<file path="src/rtl/calc_tx_serializer_pkg.sv">
// calc_pkg: shared types and helpers for the result-frame transmitter.
//   tx_state_t : transmit FSM states (idle / shifting a frame out)
//   tx_beats   : number of SBITS-wide beats in a FRAME_BITS-wide frame
//   cnt_width  : counter width able to hold 0..n-1 (never below 1 bit)
`timescale 1ns/1ps
package calc_pkg;

  typedef enum logic {
    TX_IDLE  = 1'b0,
    TX_SHIFT = 1'b1
  } tx_state_t;

  function automatic int tx_beats(input int frame_bits, input int sbits);
    return frame_bits / sbits;
  endfunction

  function automatic int cnt_width(input int n);
    return (n > 1) ? $clog2(n) : 1;
  endfunction

endpackage

</file>
<file path="src/rtl/calc_tx_serializer_if.sv">
// calc_tx_serializer_if: load / config / serial-output bundle of the transmitter.
//   master modport : the side that offers frames and configures the divider
//   slave modport  : the transmitter itself
// Signals:
//   ConfigDiv/DivIn         divider write strobe and value (0 is stored as 1)
//   LoadValid/LoadReady     frame handshake, LoadData + LsbFirst captured together
//   Busy                    shifting or a frame waiting in the holding buffer
//   ClkTx/DoutValid/DataOut serial output (receiver samples on ClkTx rise)
//   ConfigErr               one-cycle pulse when a divider write was refused
`timescale 1ns/1ps
interface calc_tx_serializer_if #(
  parameter int FRAME_BITS = 32,
  parameter int SBITS      = 4,
  parameter int DIVW       = 8
);
  logic                  ConfigDiv;
  logic [DIVW-1:0]       DivIn;
  logic                  LoadValid;
  logic                  LoadReady;
  logic [FRAME_BITS-1:0] LoadData;
  logic                  LsbFirst;
  logic                  Busy;
  logic                  ClkTx;
  logic                  DoutValid;
  logic [SBITS-1:0]      DataOut;
  logic                  ConfigErr;

  modport master (
    output ConfigDiv, DivIn, LoadValid, LoadData, LsbFirst,
    input  LoadReady, Busy, ClkTx, DoutValid, DataOut, ConfigErr
  );

  modport slave (
    input  ConfigDiv, DivIn, LoadValid, LoadData, LsbFirst,
    output LoadReady, Busy, ClkTx, DoutValid, DataOut, ConfigErr
  );
endinterface

</file>
<file path="src/rtl/calc_tx_serializer_clk_div.sv">
// calc_clk_div: programmable divider for the transmit clock.
//   clk, rst  : system clock, asynchronous active-high reset
//   cfg_we    : write cfg_val into the divider register (0 is stored as 1)
//   cfg_val   : new divider value
//   clear     : restart the half-period count (a frame is being loaded)
//   run       : count only while a frame is shifting
//   tick      : last cycle of a half period of ClkTx (DIV cycles long)
`timescale 1ns/1ps
module calc_clk_div #(
  parameter int DIVW      = 8,
  parameter int DIV_RESET = 1
) (
  input  logic            clk,
  input  logic            rst,
  input  logic            cfg_we,
  input  logic [DIVW-1:0] cfg_val,
  input  logic            clear,
  input  logic            run,
  output logic            tick
);

  if ((DIV_RESET < 1) || (DIV_RESET > (2**DIVW) - 1)) begin : g_bad_div_reset
    $error("DIV_RESET must lie in 1..2**DIVW-1");
  end

  logic [DIVW-1:0] div_reg_q, div_reg_d;
  logic [DIVW-1:0] div_cnt_q, div_cnt_d;

  assign tick = run && (div_cnt_q == (div_reg_q - DIVW'(1)));

  always_comb begin
    div_reg_d = div_reg_q;
    if (cfg_we) begin
      div_reg_d = (cfg_val == '0) ? DIVW'(1) : cfg_val;
    end
    div_cnt_d = div_cnt_q + DIVW'(1);
    if (clear || !run || tick) begin
      div_cnt_d = '0;
    end
  end

  always_ff @(posedge clk or posedge rst) begin
    if (rst) begin
      div_reg_q <= DIVW'(DIV_RESET);
      div_cnt_q <= '0;
    end else begin
      div_reg_q <= div_reg_d;
      div_cnt_q <= div_cnt_d;
    end
  end

endmodule

</file>
<file path="src/rtl/calc_tx_serializer.sv">
// calc_tx_serializer: result-frame transmitter.
//   Clk   : system clock, rising edge
//   Reset : asynchronous active-high reset; a frame in flight is dropped
//   bus   : calc_tx_serializer_if.slave (load handshake, divider config, serial out)
// A one-entry holding buffer accepts a frame while the previous one shifts,
// so back-to-back frames go out without a gap. Each beat spends DIV cycles
// with ClkTx low, then DIV cycles high; DataOut only moves on ClkTx fall.
`timescale 1ns/1ps
module calc_tx_serializer
  import calc_pkg::*;
#(
  parameter int FRAME_BITS = 32,
  parameter int SBITS      = 4,
  parameter int DIVW       = 8,
  parameter int DIV_RESET  = 1
) (
  input logic                 Clk,
  input logic                 Reset,
  calc_tx_serializer_if.slave bus
);

  localparam int NB  = tx_beats(FRAME_BITS, SBITS);
  localparam int BCW = cnt_width(NB);

  if ((FRAME_BITS % SBITS) != 0) begin : g_bad_frame
    $error("FRAME_BITS must be a multiple of SBITS");
  end

  tx_state_t             state_q, state_d;
  logic [FRAME_BITS-1:0] shift_q, shift_d;
  logic                  lsb_q, lsb_d;
  logic [BCW-1:0]        beat_cnt_q, beat_cnt_d;
  logic                  clk_tx_q, clk_tx_d;
  logic                  dout_valid_q, dout_valid_d;
  logic [SBITS-1:0]      data_out_q, data_out_d;
  logic                  config_err_q, config_err_d;
  logic                  hold_full_q, hold_full_d;
  logic [FRAME_BITS-1:0] hold_data_q, hold_data_d;
  logic                  hold_lsb_q, hold_lsb_d;

  logic busy;
  logic accept;
  logic load;
  logic cfg_we;
  logic div_tick;

  assign busy   = (state_q != TX_IDLE) || hold_full_q;
  assign accept = bus.LoadValid && !hold_full_q;

  calc_clk_div #(
    .DIVW      (DIVW),
    .DIV_RESET (DIV_RESET)
  ) u_clk_div (
    .clk     (Clk),
    .rst     (Reset),
    .cfg_we  (cfg_we),
    .cfg_val (bus.DivIn),
    .clear   (load),
    .run     (state_q == TX_SHIFT),
    .tick    (div_tick)
  );

  always_comb begin
    state_d     = state_q;
    shift_d     = shift_q;
    lsb_d       = lsb_q;
    beat_cnt_d  = beat_cnt_q;
    clk_tx_d    = clk_tx_q;
    hold_full_d = hold_full_q;
    hold_data_d = hold_data_q;
    hold_lsb_d  = hold_lsb_q;
    load        = 1'b0;

    case (state_q)
      TX_IDLE: begin
        if (hold_full_q) begin
          load = 1'b1;
        end
      end
      TX_SHIFT: begin
        if (div_tick) begin
          if (!clk_tx_q) begin
            // end of low phase: receiver samples on this rise
            clk_tx_d = 1'b1;
          end else if (beat_cnt_q == BCW'(NB - 1)) begin
            // end of the final high phase: chain the held frame or go idle
            if (hold_full_q) begin
              load = 1'b1;
            end else begin
              state_d    = TX_IDLE;
              beat_cnt_d = '0;
              clk_tx_d   = 1'b0;
            end
          end else begin
            beat_cnt_d = beat_cnt_q + BCW'(1);
            clk_tx_d   = 1'b0;
            // the outgoing beat always sits at the end being presented
            shift_d    = lsb_q ? (shift_q >> SBITS) : (shift_q << SBITS);
          end
        end
      end
      default: state_d = TX_IDLE;
    endcase

    // load needs a full buffer and accept needs an empty one, so they never coincide
    if (load) begin
      state_d     = TX_SHIFT;
      shift_d     = hold_data_q;
      lsb_d       = hold_lsb_q;
      beat_cnt_d  = '0;
      clk_tx_d    = 1'b0;
      hold_full_d = 1'b0;
    end else if (accept) begin
      hold_full_d = 1'b1;
      hold_data_d = bus.LoadData;
      hold_lsb_d  = bus.LsbFirst;
    end

    dout_valid_d = (state_d == TX_SHIFT);
    data_out_d   = '0;
    if (dout_valid_d) begin
      data_out_d = lsb_d ? shift_d[SBITS-1:0] : shift_d[FRAME_BITS-1 -: SBITS];
    end

    // divider only changes between frames, so a write while busy is refused
    cfg_we       = bus.ConfigDiv && !busy;
    config_err_d = bus.ConfigDiv && busy;
  end

  always_ff @(posedge Clk or posedge Reset) begin
    if (Reset) begin
      state_q      <= TX_IDLE;
      shift_q      <= '0;
      lsb_q        <= 1'b0;
      beat_cnt_q   <= '0;
      clk_tx_q     <= 1'b0;
      dout_valid_q <= 1'b0;
      data_out_q   <= '0;
      config_err_q <= 1'b0;
      hold_full_q  <= 1'b0;
      hold_data_q  <= '0;
      hold_lsb_q   <= 1'b0;
    end else begin
      state_q      <= state_d;
      shift_q      <= shift_d;
      lsb_q        <= lsb_d;
      beat_cnt_q   <= beat_cnt_d;
      clk_tx_q     <= clk_tx_d;
      dout_valid_q <= dout_valid_d;
      data_out_q   <= data_out_d;
      config_err_q <= config_err_d;
      hold_full_q  <= hold_full_d;
      hold_data_q  <= hold_data_d;
      hold_lsb_q   <= hold_lsb_d;
    end
  end

  assign bus.LoadReady = !hold_full_q;
  assign bus.Busy      = busy;
  assign bus.ClkTx     = clk_tx_q;
  assign bus.DoutValid = dout_valid_q;
  assign bus.DataOut   = data_out_q;
  assign bus.ConfigErr = config_err_q;

endmodule

</file>
<file path="src/flat_wrapper.sv">
// flat-port wrapper written by rule: the top's interface ports become plain ports
module calc_tx_serializer_flat import calc_pkg::*;
#(
  parameter int FRAME_BITS = 32,
  parameter int SBITS      = 4,
  parameter int DIVW       = 8,
  parameter int DIV_RESET  = 1
)
  (Clk, Reset, bus_ConfigDiv, bus_DivIn, bus_LoadValid, bus_LoadData, bus_LsbFirst, bus_LoadReady, bus_Busy, bus_ClkTx, bus_DoutValid, bus_DataOut, bus_ConfigErr);
  calc_tx_serializer_if #(.FRAME_BITS(FRAME_BITS), .SBITS(SBITS), .DIVW(DIVW)) bus_i ();
  input logic Clk;
  input logic Reset;
  input wire logic [$bits(bus_i.ConfigDiv)-1:0] bus_ConfigDiv;
  input wire logic [$bits(bus_i.DivIn)-1:0] bus_DivIn;
  input wire logic [$bits(bus_i.LoadValid)-1:0] bus_LoadValid;
  input wire logic [$bits(bus_i.LoadData)-1:0] bus_LoadData;
  input wire logic [$bits(bus_i.LsbFirst)-1:0] bus_LsbFirst;
  output wire logic [$bits(bus_i.LoadReady)-1:0] bus_LoadReady;
  output wire logic [$bits(bus_i.Busy)-1:0] bus_Busy;
  output wire logic [$bits(bus_i.ClkTx)-1:0] bus_ClkTx;
  output wire logic [$bits(bus_i.DoutValid)-1:0] bus_DoutValid;
  output wire logic [$bits(bus_i.DataOut)-1:0] bus_DataOut;
  output wire logic [$bits(bus_i.ConfigErr)-1:0] bus_ConfigErr;
  assign bus_i.ConfigDiv = bus_ConfigDiv;
  assign bus_i.DivIn = bus_DivIn;
  assign bus_i.LoadValid = bus_LoadValid;
  assign bus_i.LoadData = bus_LoadData;
  assign bus_i.LsbFirst = bus_LsbFirst;
  assign bus_LoadReady = bus_i.LoadReady;
  assign bus_Busy = bus_i.Busy;
  assign bus_ClkTx = bus_i.ClkTx;
  assign bus_DoutValid = bus_i.DoutValid;
  assign bus_DataOut = bus_i.DataOut;
  assign bus_ConfigErr = bus_i.ConfigErr;
  calc_tx_serializer #(.FRAME_BITS(FRAME_BITS), .SBITS(SBITS), .DIVW(DIVW), .DIV_RESET(DIV_RESET)) u_core (.Clk(Clk), .Reset(Reset), .bus(bus_i));
endmodule
</file>
<file path="config.mk">
export PLATFORM = asap7
export DESIGN_NAME = calc_tx_serializer_flat
export DESIGN_NICKNAME = d
export VERILOG_FILES = /design/src/rtl/calc_tx_serializer_pkg.sv /design/src/rtl/calc_tx_serializer_if.sv /design/src/rtl/calc_tx_serializer_clk_div.sv /design/src/rtl/calc_tx_serializer.sv /design/src/flat_wrapper.sv
export SDC_FILE = /design/constraint.sdc
export NUM_CORES = 1
export LEC_CHECK = 0
export BUFFER_PORTS_ARGS = -buffer_cell BUFx2_ASAP7_75t_R
export CELL_PAD_IN_SITES_DETAIL_PLACEMENT = 1
export CELL_PAD_IN_SITES_GLOBAL_PLACEMENT = 2
export CORE_MARGIN = 1.2
export CORE_UTILIZATION = 45
export CORNER = WC
export CTS_BUF_LIST = BUFx16f_ASAP7_75t_R
export DETAILED_ROUTE_END_ITERATION = 6
export PLACE_DENSITY_LB_ADDON = 0.12
export RECOVER_POWER = 100
export SLEW_MARGIN = 20
export SYNTH_ARGS = -nofsm -noshare
export SYNTH_HDL_FRONTEND = slang
export SYNTH_SLANG_ARGS = --single-unit
</file>
<file path="constraint.sdc">
# times in ps, capacitances in fF
create_clock -name Clk -period 1240 [get_ports Clk]
set_input_delay 0 -clock Clk [delete_from_list [all_inputs] [get_ports Clk]]
set_output_delay 0 -clock Clk [all_outputs]
set_load 5 [all_outputs]
</file>
==> metrics, run 1 <==
area of the core=163 µm²; R2R Path End=u_core.shift_q[25]; postcts setup bufs=0; CTS tree=built; internal power=0.166 mW; first drt pass iteration count=4; clock root cell=BUFx16f; VDD IR max=0.827 mV; Die Y=15.3 µm; end of the worst hold path=u_core.hold_full_q; RSZ-0062 raised after global routing=false; worst setup path class=reg2reg; power per cell area=2560 mW/mm²; CP peak stage delay=148 ps; Post-Route Skew=5.90 ps; Tcrit/Tclk final=63.7%; Final Wtd Congestion=0.543; Syn Area/Cell=0.151 µm²; Mapped Area=75.1 µm²; Worst-path clk slew=17 ps; largest net degree at the start of global routing=57; Num CTS Buffers=9; Critical R2R Launch=u_core.u_clk_div.div_reg_q[0]; crit path time final=789 ps; fmax=1270 MHz; Synth-to-Final Area Change=24.4%; clock sinks=93; DR iter-0 viols=167; Die Area=235 µm²; total grt overflow=0; first-pass GRT wire length=2690 µm; CP required=1269 ps; Synth cell types=32; WP data arrival=818 ps; Setup TNS=0 ps; Die Width=15.3 µm; Worst Path Buf+Inv=0; Hold Crit Start=bus_LoadValid; Synth warnings=1; failing checks=capacitance limit, slew limit; number of diodes=0; combinational share of power=31.1%; CP top delay family=simple AND/OR/NAND/NOR gates; setup slack, reg-to-reg=451 ps; status=finished, violations left; power share of the sequential group=41.3%; Final Max Slew Viols=110; worst hold stages=3; quantity of I/O buffers inserted on ports=53; cell total after placement=711; CTS max path bufs=2; sw power=0.0728 mW; CP max-delay cell=OR5x1; Net count, final=761; Slew HR=-120%; DRC=0; Ports=54; layout cell share with drive strength beyond 1=40.3%; WP depth=7; max cap viols=1; post-DP HPWL=1110 µm; vias=5600; Critical Path Start Type=flip-flop; fin area=93.4 µm²; Tightest Pin Transition=704 ps; starting density of the core=46.1%; crit end category=flip-flop; Synth Register Bits=93; cts repair resizes=0; vias per inst=6.90; gr usage total=9.00%; Total Wirelength=1680 µm; Hold Path Class=in2reg; Area after DPL=83.9 µm²; setup violators final=0; CP cell instances=AND4x1, AND5x1, NOR3x1, OR5x1, OA21x2, OA211x2, AOI21x1; Worst Path Max Fanout=34; cells on worst reg2reg path=7; average routed wire per standard cell=2.06 µm; Final Non-Filler Cells=812; row count=47; Clk Latency, worst-skew pair=67 ps; Switching Share=30.4%; Routed Antenna Nets=0; Clock Power Share=27.6%; Leak=885 nW; vias in the first global route=5460; post-synthesis sequential area ratio=46.9%; CTS Hold Bufs=86; final hold vios=0; CTS H-tree depth=3; Post-Syn Instances=497
-- cells in the mapped netlist --
| master | number | area (µm²) |
|---|---|---|
| AND2x2 | 33 | 2.89 |
| AND3x1 | 12 | 1.05 |
| AND4x1 | 4 | 0.408 |
| AND4x2 | 1 | 0.117 |
| AND5x1 | 3 | 0.350 |
| AO211x2 | 2 | 0.467 |
| AO21x1 | 56 | 4.90 |
| AO31x2 | 4 | 0.933 |
| AOI211x1 | 3 | 0.525 |
| AOI21x1 | 20 | 2.33 |
| BUFx2 | 28 | 2.04 |
| BUFx3 | 3 | 0.262 |
| BUFx6f | 4 | 0.583 |
| DFFASRHQNx1 | 93 | 35.3 |
| INVx1 | 32 | 1.40 |
| NAND2x1 | 48 | 4.20 |
| NAND2x2 | 1 | 0.146 |
| NAND3x1 | 1 | 0.160 |
| NOR2x1 | 6 | 0.525 |
| NOR3x1 | 2 | 0.321 |
| OA211x2 | 20 | 2.33 |
| OA21x2 | 44 | 4.49 |
| OA22x2 | 5 | 0.729 |
| OAI21x1 | 9 | 1.05 |
| OAI22x1 | 14 | 2.04 |
| OR2x2 | 2 | 0.175 |
| OR3x1 | 8 | 0.700 |
| OR4x1 | 23 | 2.35 |
| OR5x1 | 1 | 0.117 |
| TIEHIx1 | 1 | 0.0437 |
| XNOR2x2 | 7 | 1.12 |
| XOR2x2 | 7 | 1.12 |
-- worst reg2reg max path, stage delays in order (launching register included) --
cell	delay, ps
DFFASRHQNx1	123
AND4x1	81
AND5x1	75
NOR3x1	64
OR5x1	149
OA21x2	128
OA211x2	110
AOI21x1	21
-- routing by layer --
layer,vias to the layer above,wire length (µm),track usage (%)
M3,234,857,18.6
M2,3234,675,20.7
M7,-,0,0
M4,48,88,1.57
M6,0,0,0
M5,0,54,2.86
M1,2084,-,-
-- layout make-up --
cell class / instances / area, µm²
tie cells: 93 / 4.07
fillers: 1162 / 69.7
inverters: 32 / 1.40
flip-flops and latches: 93 / 35.3
multi-input cells: 336 / 35.5
repair buffers: 151 / 11.3
clock inverters: 4 / 0.262
well taps: 94 / 2.74
clock buffers: 9 / 2.89
-- layout by cell type (no fill, tap or decap), types with 5 or more instances in the layout --
| cell type | count |
|---|---|
| NAND2x1 | 48 |
| AND4x1 | 5 |
| OA211x2 | 20 |
| BUFx2 | 146 |
| AO21x1 | 56 |
| NOR2x1 | 6 |
| OR4x1 | 23 |
| OA21x2 | 44 |
| OR3x1 | 8 |
| AND2x2 | 33 |
| INVx1 | 32 |
| BUFx16f | 9 |
| TIEHIx1 | 93 |
| OAI21x1 | 9 |
| XNOR2x2 | 7 |
| OA22x2 | 5 |
| OAI22x1 | 14 |
| AND3x1 | 12 |
| DFFASRHQNx1 | 93 |
| AOI21x1 | 20 |
| XOR2x2 | 7 |
-- power by group through the flow --
stage | Sequential (mW) | Clock (mW) | Combinational, mW
after detailed placement | 0.0998 | 0 | 0.0701
after CTS | 0.0989 | 0.0671 | 0.0742
after global placement | 0.0995 | 0 | 0.0692
final | 0.0990 | 0.0662 | 0.0744
after global routing | 0.100 | 0.0691 | 0.0781
after floorplan | 0.0964 | 0 | 0.0640
-- metrics by stage --
| stage | util [%] | hold WS [ps] | worst slack, ps | power [mW] |
|---|---|---|---|---|
| finish | 57.3 | 3.06 | 451 | 0.240 |
| global route | 57.3 | 3.24 | 432 | 0.248 |
| CTS | 57.2 | 0.747 | 459 | 0.240 |
| detailed placement | 51.4 | 40.6 | 463 | 0.170 |
| global placement | 51.2 | 40.2 | 478 | 0.169 |
| floorplan | - | 8.83 | 656 | 0.160 |
-- worst max-delay path by stage --
stage                              end                           from
CTS                  u_core.shift_q[9]  u_core.u_clk_div.div_reg_q[0]
floorplan           u_core.shift_q[27]  u_core.u_clk_div.div_reg_q[1]
global placement    u_core.shift_q[19]  u_core.u_clk_div.div_reg_q[0]
global route        u_core.shift_q[18]  u_core.u_clk_div.div_reg_q[0]
detailed placement  u_core.shift_q[23]  u_core.u_clk_div.div_reg_q[0]
finish              u_core.shift_q[25]  u_core.u_clk_div.div_reg_q[0]
-- sequential cells by signal (all words and copies together) (netlist names), 3 cells and up --
name	count
u_core.u_clk_div.div_reg_q	8
u_core.u_clk_div.div_cnt_q	8
u_core.shift_q	32
u_core.bus.DataOut	4
u_core.beat_cnt_q	3
u_core.hold_data_q	32
-- kinds of logic after synthesis --
logic type | synth area share, %
and+or+nand+nor | 18.0
DFF | 46.9
AOI/OAI and AO/OA | 26.4
buffers and inverters | 5.71
other | 0.0582
xor gates and xnor gates | 2.99
Power figures use the tool's default switching activity.
==> inputs of run 2 (changes only) <==
--- a/config.mk
+++ b/config.mk
@@ -9,7 +9,7 @@
 export CELL_PAD_IN_SITES_DETAIL_PLACEMENT = 1
 export CELL_PAD_IN_SITES_GLOBAL_PLACEMENT = 2
 export CORE_MARGIN = 1.2
-export CORE_UTILIZATION = 45
+export CORE_UTILIZATION = 41
 export CORNER = WC
 export CTS_BUF_LIST = BUFx16f_ASAP7_75t_R
 export DETAILED_ROUTE_END_ITERATION = 6
==> constraint.sdc (replaced) <==
# times in ps, capacitances in fF
create_clock -name Clk -period 810 [get_ports Clk]
set_input_delay 0 -clock Clk [delete_from_list [all_inputs] [get_ports Clk]]
set_output_delay 0 -clock Clk [all_outputs]
set_load 5 [all_outputs]
==> metrics, run 2 (same netlist as run 1, synthesis figures left out) <==
status=finished, violations left (unchanged); failing checks=capacitance limit, slew limit (unchanged); Post-Route Skew=5.22 ps (was 5.90 ps); Num CTS Buffers=9 (unchanged); CP required=839 ps (was 1269 ps); final hold vios=0 (unchanged); Final Max Slew Viols=112 (was 110); Worst-path clk slew=16 ps (was 17 ps); area of the core=178 µm² (was 163 µm²); post-DP HPWL=1140 µm (was 1110 µm); layout cell share with drive strength beyond 1=40.7% (was 40.3%); DR iter-0 viols=151 (was 167); fmax=1530 MHz (was 1270 MHz); VDD IR max=1.56 mV (was 0.827 mV); Clock Power Share=28.0% (was 27.6%); sw power=0.113 mW (was 0.0728 mW); most common cell after layout, fill and taps aside=BUFx2 (unchanged); worst setup path class=reg2reg (unchanged); CTS H-tree depth=3 (unchanged); Net count, final=765 (was 761); vias in the first global route=5361 (was 5460); R2R Path End=u_core.shift_q[25] (unchanged); Synth-to-Final Area Change=25.0% (was 24.4%); biggest regs=u_core.hold_data_q x32, u_core.shift_q x32 (unchanged); power per cell area=3930 mW/mm² (was 2560 mW/mm²); Tcrit/Tclk final=80.6% (was 63.7%); Critical Path Start Type=flip-flop (unchanged); Clk Latency, worst-skew pair=67 ps (about the same); vias=5504 (was 5600); Critical R2R Launch=u_core.u_clk_div.div_reg_q[0] (unchanged); row count=49 (was 47); Tightest Pin Transition=873 ps (was 704 ps); CTS max path bufs=2 (unchanged); total grt overflow=0 (unchanged); max cap viols=1 (unchanged); final design utilization=52.8% (was 57.3%); Die Y=15.9 µm (was 15.3 µm); first drt pass iteration count=4 (unchanged); worst hold stages=4 (was 3); clock root cell=BUFx16f (unchanged); crit path time final=653 ps (was 789 ps); Hold Path Class=in2reg (unchanged); power share of the sequential group=41.2% (was 41.3%); gr usage total=8.36% (was 9.00%); multi-input logic area=35.5 µm² (unchanged); Switching Share=30.7% (was 30.4%); average routed wire per standard cell=2.04 µm (was 2.06 µm); vias per inst=6.70 (was 6.90); Hold Crit Start=bus_DivIn[0] (was bus_LoadValid); Slew HR=-173% (was -120%); setup violators final=0 (unchanged); WP data arrival=683 ps (was 818 ps); quantity of I/O buffers inserted on ports=53 (unchanged); crit end category=flip-flop (unchanged); fill count=1247 (was 1162); internal power=0.255 mW (was 0.166 mW); RSZ-0062 raised after global routing=false (unchanged); Die Width=15.9 µm (was 15.3 µm); Total Wirelength=1680 µm (about the same); number of diodes=0 (unchanged); clock sinks=93 (unchanged); first-pass GRT wire length=2700 µm (was 2690 µm); Worst Path Max Fanout=34 (unchanged); Die Area=254 µm² (was 235 µm²); end of the worst hold path=u_core.u_clk_div.div_reg_q[0] (was u_core.hold_full_q); combinational share of power=30.8% (was 31.1%); setup slack, reg-to-reg=157 ps (was 451 ps); cells on worst reg2reg path=7 (unchanged); cts repair resizes=0 (unchanged); Ports=54 (unchanged); Setup TNS=0 ps (unchanged); DRC=0 (unchanged); CTS tree=built (unchanged); Reg area=35.3 µm² (unchanged); largest net degree at the start of global routing=65 (was 57); most frequent cells in the layout=BUFx2, DFFASRHQNx1, TIEHIx1 (unchanged); Final Wtd Congestion=0.557 (was 0.543); Leak=891 nW (was 885 nW); starting density of the core=42.2% (was 46.1%); Routed Antenna Nets=0 (unchanged)
## run 2: cell types whose count changed in the layout (fill, tap and decap cells not counted)
cell / change
INVx3: +1
INVx2: +1
BUFx6f: -1
BUFx3: +2
BUFx2: +3
## run 2: final cells by class
cell class / instances / share of cell area (%)
clock inverters: 6 / 0.419
multi-input cells: 336 / 37.8
flip-flops and latches: 93 / 37.5
tie cells: 93 / 4.33
clock buffers: 9 / 3.07
repair buffers: 155 / 12.3
well taps: 98 / 3.04
inverters: 32 / 1.49
## run 2: stage by stage
step / setup slack (ps) / std cells / power (mW) / instance area, µm² / hold WS [ps]
after floorplan: 226 / 589 / 0.245 / 79.2 / 8.83
after global placement: 173 / 715 / 0.259 / 83.8 / 40.2
after detailed placement: 165 / 720 / 0.261 / 84.4 / 40.5
after CTS: 164 / 821 / 0.370 / 94.0 / 0.140
after global routing: 140 / 822 / 0.382 / 93.9 / 8.71
final: 157 / 822 / 0.369 / 93.9 / 6.97
## run 2: worst max-delay path by stage
stage | startpoint | endpoint | slack, ps | cells after the start
5_1_grt | u_core.u_clk_div.div_reg_q[0] | u_core.shift_q[7] | 140 | 7
3_3_place_gp | u_core.u_clk_div.div_reg_q[0] | u_core.shift_q[24] | 173 | 7
2_1_floorplan | u_core.u_clk_div.div_reg_q[1] | u_core.shift_q[27] | 226 | 9
4_1_cts | u_core.u_clk_div.div_reg_q[0] | u_core.shift_q[22] | 164 | 7
3_5_place_dp | u_core.u_clk_div.div_reg_q[0] | u_core.shift_q[8] | 165 | 7
6_report | u_core.u_clk_div.div_reg_q[0] | u_core.shift_q[25] | 157 | 7
## run 2: repair_timing
item	4_1_cts	5_1_grt
setup buffers	0	0
hold buffers	86	1
endpoints found under the hold margin	68	1
## run 2: per-layer routing
layer,wire (µm),up-vias,GRT usage [%]
M1,-,2094,-
M2,688,3158,19.3
M3,844,204,17.3
M4,85,48,1.60
M5,59,0,2.50
M6,0,0,0
M7,0,-,0
## run 2: critical path, stage by stage (launching register included)
cell and delay (ps):
DFFASRHQNx1 123, AND4x1 80, XNOR2x2 67, AO211x2 38, OR5x1 75, OA21x2 104, OA211x2 103, AOI21x1 21
## run 2: power groups by stage
stage	Sequential (mW)	Clock (mW)	Combinational, mW
floorplan	0.147	0	0.0978
global placement	0.153	0	0.106
detailed placement	0.153	0	0.108
CTS	0.152	0.105	0.114
global route	0.154	0.108	0.120
finish	0.152	0.103	0.114
==> inputs of run 3 (changes only) <==
--- a/config.mk
+++ b/config.mk
@@ -9,7 +9,7 @@
 export CELL_PAD_IN_SITES_DETAIL_PLACEMENT = 1
 export CELL_PAD_IN_SITES_GLOBAL_PLACEMENT = 2
 export CORE_MARGIN = 1.2
-export CORE_UTILIZATION = 41
+export CORE_UTILIZATION = 37
 export CORNER = WC
 export CTS_BUF_LIST = BUFx16f_ASAP7_75t_R
 export DETAILED_ROUTE_END_ITERATION = 6
==> constraint.sdc (replaced) <==
# times in ps, capacitances in fF
create_clock -name Clk -period 530 [get_ports Clk]
set_input_delay 0 -clock Clk [delete_from_list [all_inputs] [get_ports Clk]]
set_output_delay 0 -clock Clk [all_outputs]
set_load 5 [all_outputs]
==> metrics, run 3 (same netlist as run 1, synthesis figures left out) <==
status=finished, violations left (unchanged); failing checks=slew limit, setup timing (was capacitance limit, slew limit); layout cell share with drive strength beyond 1=45.8% (was 40.7%); most common cell after layout, fill and taps aside=BUFx2 (unchanged); largest net degree at the start of global routing=51 (was 65); crit path time final=585 ps (was 653 ps); M4 WL post-DR=86 µm (was 85 µm); RSZ-0062 raised after global routing=true (was false); biggest regs=u_core.hold_data_q x32, u_core.shift_q x32 (unchanged); Routed Antenna Nets=0 (unchanged); WP data arrival=615 ps (was 683 ps); setup violators final=38 (was 0); DR iter-0 viols=139 (was 151); Net count, final=815 (was 765); quantity of I/O buffers inserted on ports=53 (unchanged); Final Non-Filler Cells=879 (was 822); DRC=0 (unchanged); final design utilization=49.9% (was 52.8%); Ports=54 (unchanged); Reg area=35.3 µm² (unchanged); fin area=99.5 µm² (was 93.9 µm²); most frequent cells in the layout=BUFx2, DFFASRHQNx1, TIEHIx1 (unchanged); crit end category=flip-flop (unchanged); vias=5762 (was 5504); clock root cell=BUFx16f (unchanged); Leak=1010 nW (was 891 nW); Total Wirelength=1750 µm (was 1680 µm); CTS max path bufs=2 (unchanged); Hold Path Class=in2reg (unchanged); Hold Crit Start=bus_LoadData[18] (was bus_DivIn[0]); Num CTS Buffers=9 (unchanged); Die Width=16.6 µm (was 15.9 µm); Post-Route Skew=6.24 ps (was 5.22 ps); area of the core=199 µm² (was 178 µm²); Die Y=16.6 µm (was 15.9 µm); first-pass GRT wire length=2820 µm (was 2700 µm); setup ws final=-55.0 ps (was 157 ps); Final Power=0.592 mW (was 0.369 mW); cell total after placement=767 (was 720); Area after DPL=88.1 µm² (was 84.4 µm²); Clk Latency, worst-skew pair=68 ps (was 67 ps); M3 WL=858 µm (was 844 µm); row count=52 (was 49); total grt overflow=0 (unchanged); fill count=1369 (was 1247); Tightest Pin Transition=678 ps (was 873 ps); worst setup path class=reg2reg (unchanged); gr usage total=7.78% (was 8.36%); final hold vios=0 (unchanged); max cap viols=0 (was 1); Final Max Slew Viols=51 (was 112); CTS H-tree depth=3 (unchanged); Final Wtd Congestion=0.557 (about the same); vias in the first global route=5655 (was 5361); average routed wire per standard cell=1.99 µm (was 2.04 µm); post-DP HPWL=1200 µm (was 1140 µm); clock sinks=93 (unchanged); CP required=560 ps (was 839 ps); Worst-path clk slew=19 ps (was 16 ps); vias per inst=6.56 (was 6.70); starting density of the core=37.7% (was 42.2%); Critical Path Start Type=flip-flop (unchanged); multi-input logic area=35.8 µm² (was 35.5 µm²); Critical R2R Launch=u_core.u_clk_div.div_reg_q[1] (was u_core.u_clk_div.div_reg_q[0]); CTS tree=built (unchanged); fmax=1710 MHz (was 1530 MHz); worst setup path start=u_core.u_clk_div.div_reg_q[1] (was u_core.u_clk_div.div_reg_q[0]); Die Area=277 µm² (was 254 µm²); Synth-to-Final Area Change=32.4% (was 25.0%); M2 Wirelength=743 µm (was 688 µm); Slew HR=-112% (was -173%); VDD IR max=2.37 mV (was 1.56 mV); number of diodes=0 (unchanged); Tcrit/Tclk final=110% (was 80.6%); first drt pass iteration count=4 (unchanged); Worst Path Max Fanout=11 (was 34); power per cell area=5950 mW/mm² (was 3930 mW/mm²)
## run 3: cell types whose count changed in the layout (fill, tap and decap cells not counted), moves of 2 or more
| cell | delta |
|---|---|
| INVx1 | -3 |
| BUFx6f | +7 |
| BUFx3 | +6 |
| BUFx12f | +2 |
| AND3x1 | -4 |
| BUFx2 | +34 |
| AND3x2 | +4 |
## run 3: layout make-up
| cell class | instances | share of cell area, % |
|---|---|---|
| sequential | 93 | 35.4 |
| clock buffer | 9 | 2.90 |
| tap | 104 | 3.05 |
| clock inverter | 7 | 0.806 |
| multi-input combinational | 336 | 36.0 |
| tie | 93 | 4.09 |
| timing repair buffer | 205 | 16.3 |
| inverter | 32 | 1.45 |
## run 3: through the flow
stage / setup TNS (ps) / hold WS [ps] / setup slack (ps)
5_1_grt: -2313 / 16.5 / -69.2
4_1_cts: -1579 / 3.34 / -55.0
3_5_place_dp: -1257 / 40.5 / -55.7
3_3_place_gp: -1017 / 40.3 / -48.1
6_report: -1539 / 18.7 / -55.0
2_1_floorplan: -1624 / 8.83 / -53.5
## run 3: worst max-delay path: stages (launching register included)
cell and delay (ps):
DFFASRHQNx1 99, BUFx3 43, XOR2x2 44, OR3x1 52, AO211x2 40, OR5x1 80
BUFx6f 40, OA211x2 64, OR4x1 60, OAI22x1 22
## run 3: per-layer routing
layer	vias up	track usage, %	share of wire [%]
M1	2195	-	-
M2	3290	18.4	43
M3	227	15.7	49
M4	50	1.44	4.9
M5	0	2.46	3.4
M6	0	0	0
M7	-	0	0
## run 3: timing repair
action,CTS,global route
setup buffers,5,1
endpoints found under the hold margin,91,0
hold buffers,88,0
cloned,2,0
pin swaps,2,1
endpoints found under the setup margin,38,39
resized for setup,22,0
## run 3: report_power, final
part           internal, mW  total (mW)  switching (mW)
clock network        0.0962       0.165          0.0689
registers             0.195       0.224          0.0285
logic                 0.116       0.203          0.0858
## run 3: final timing paths
kind	slack, ps	cells after the start	end
min in group asynchronous	145	3	u_core.hold_data_q[19]
max in group asynchronous	38	4	u_core.hold_data_q[2]
min reg2reg	83	1	u_core.shift_q[22]
max reg2reg	-55	9	u_core.bus.DataOut[3]
min	19	4	u_core.hold_data_q[18]
max	-55	9	u_core.bus.DataOut[3]
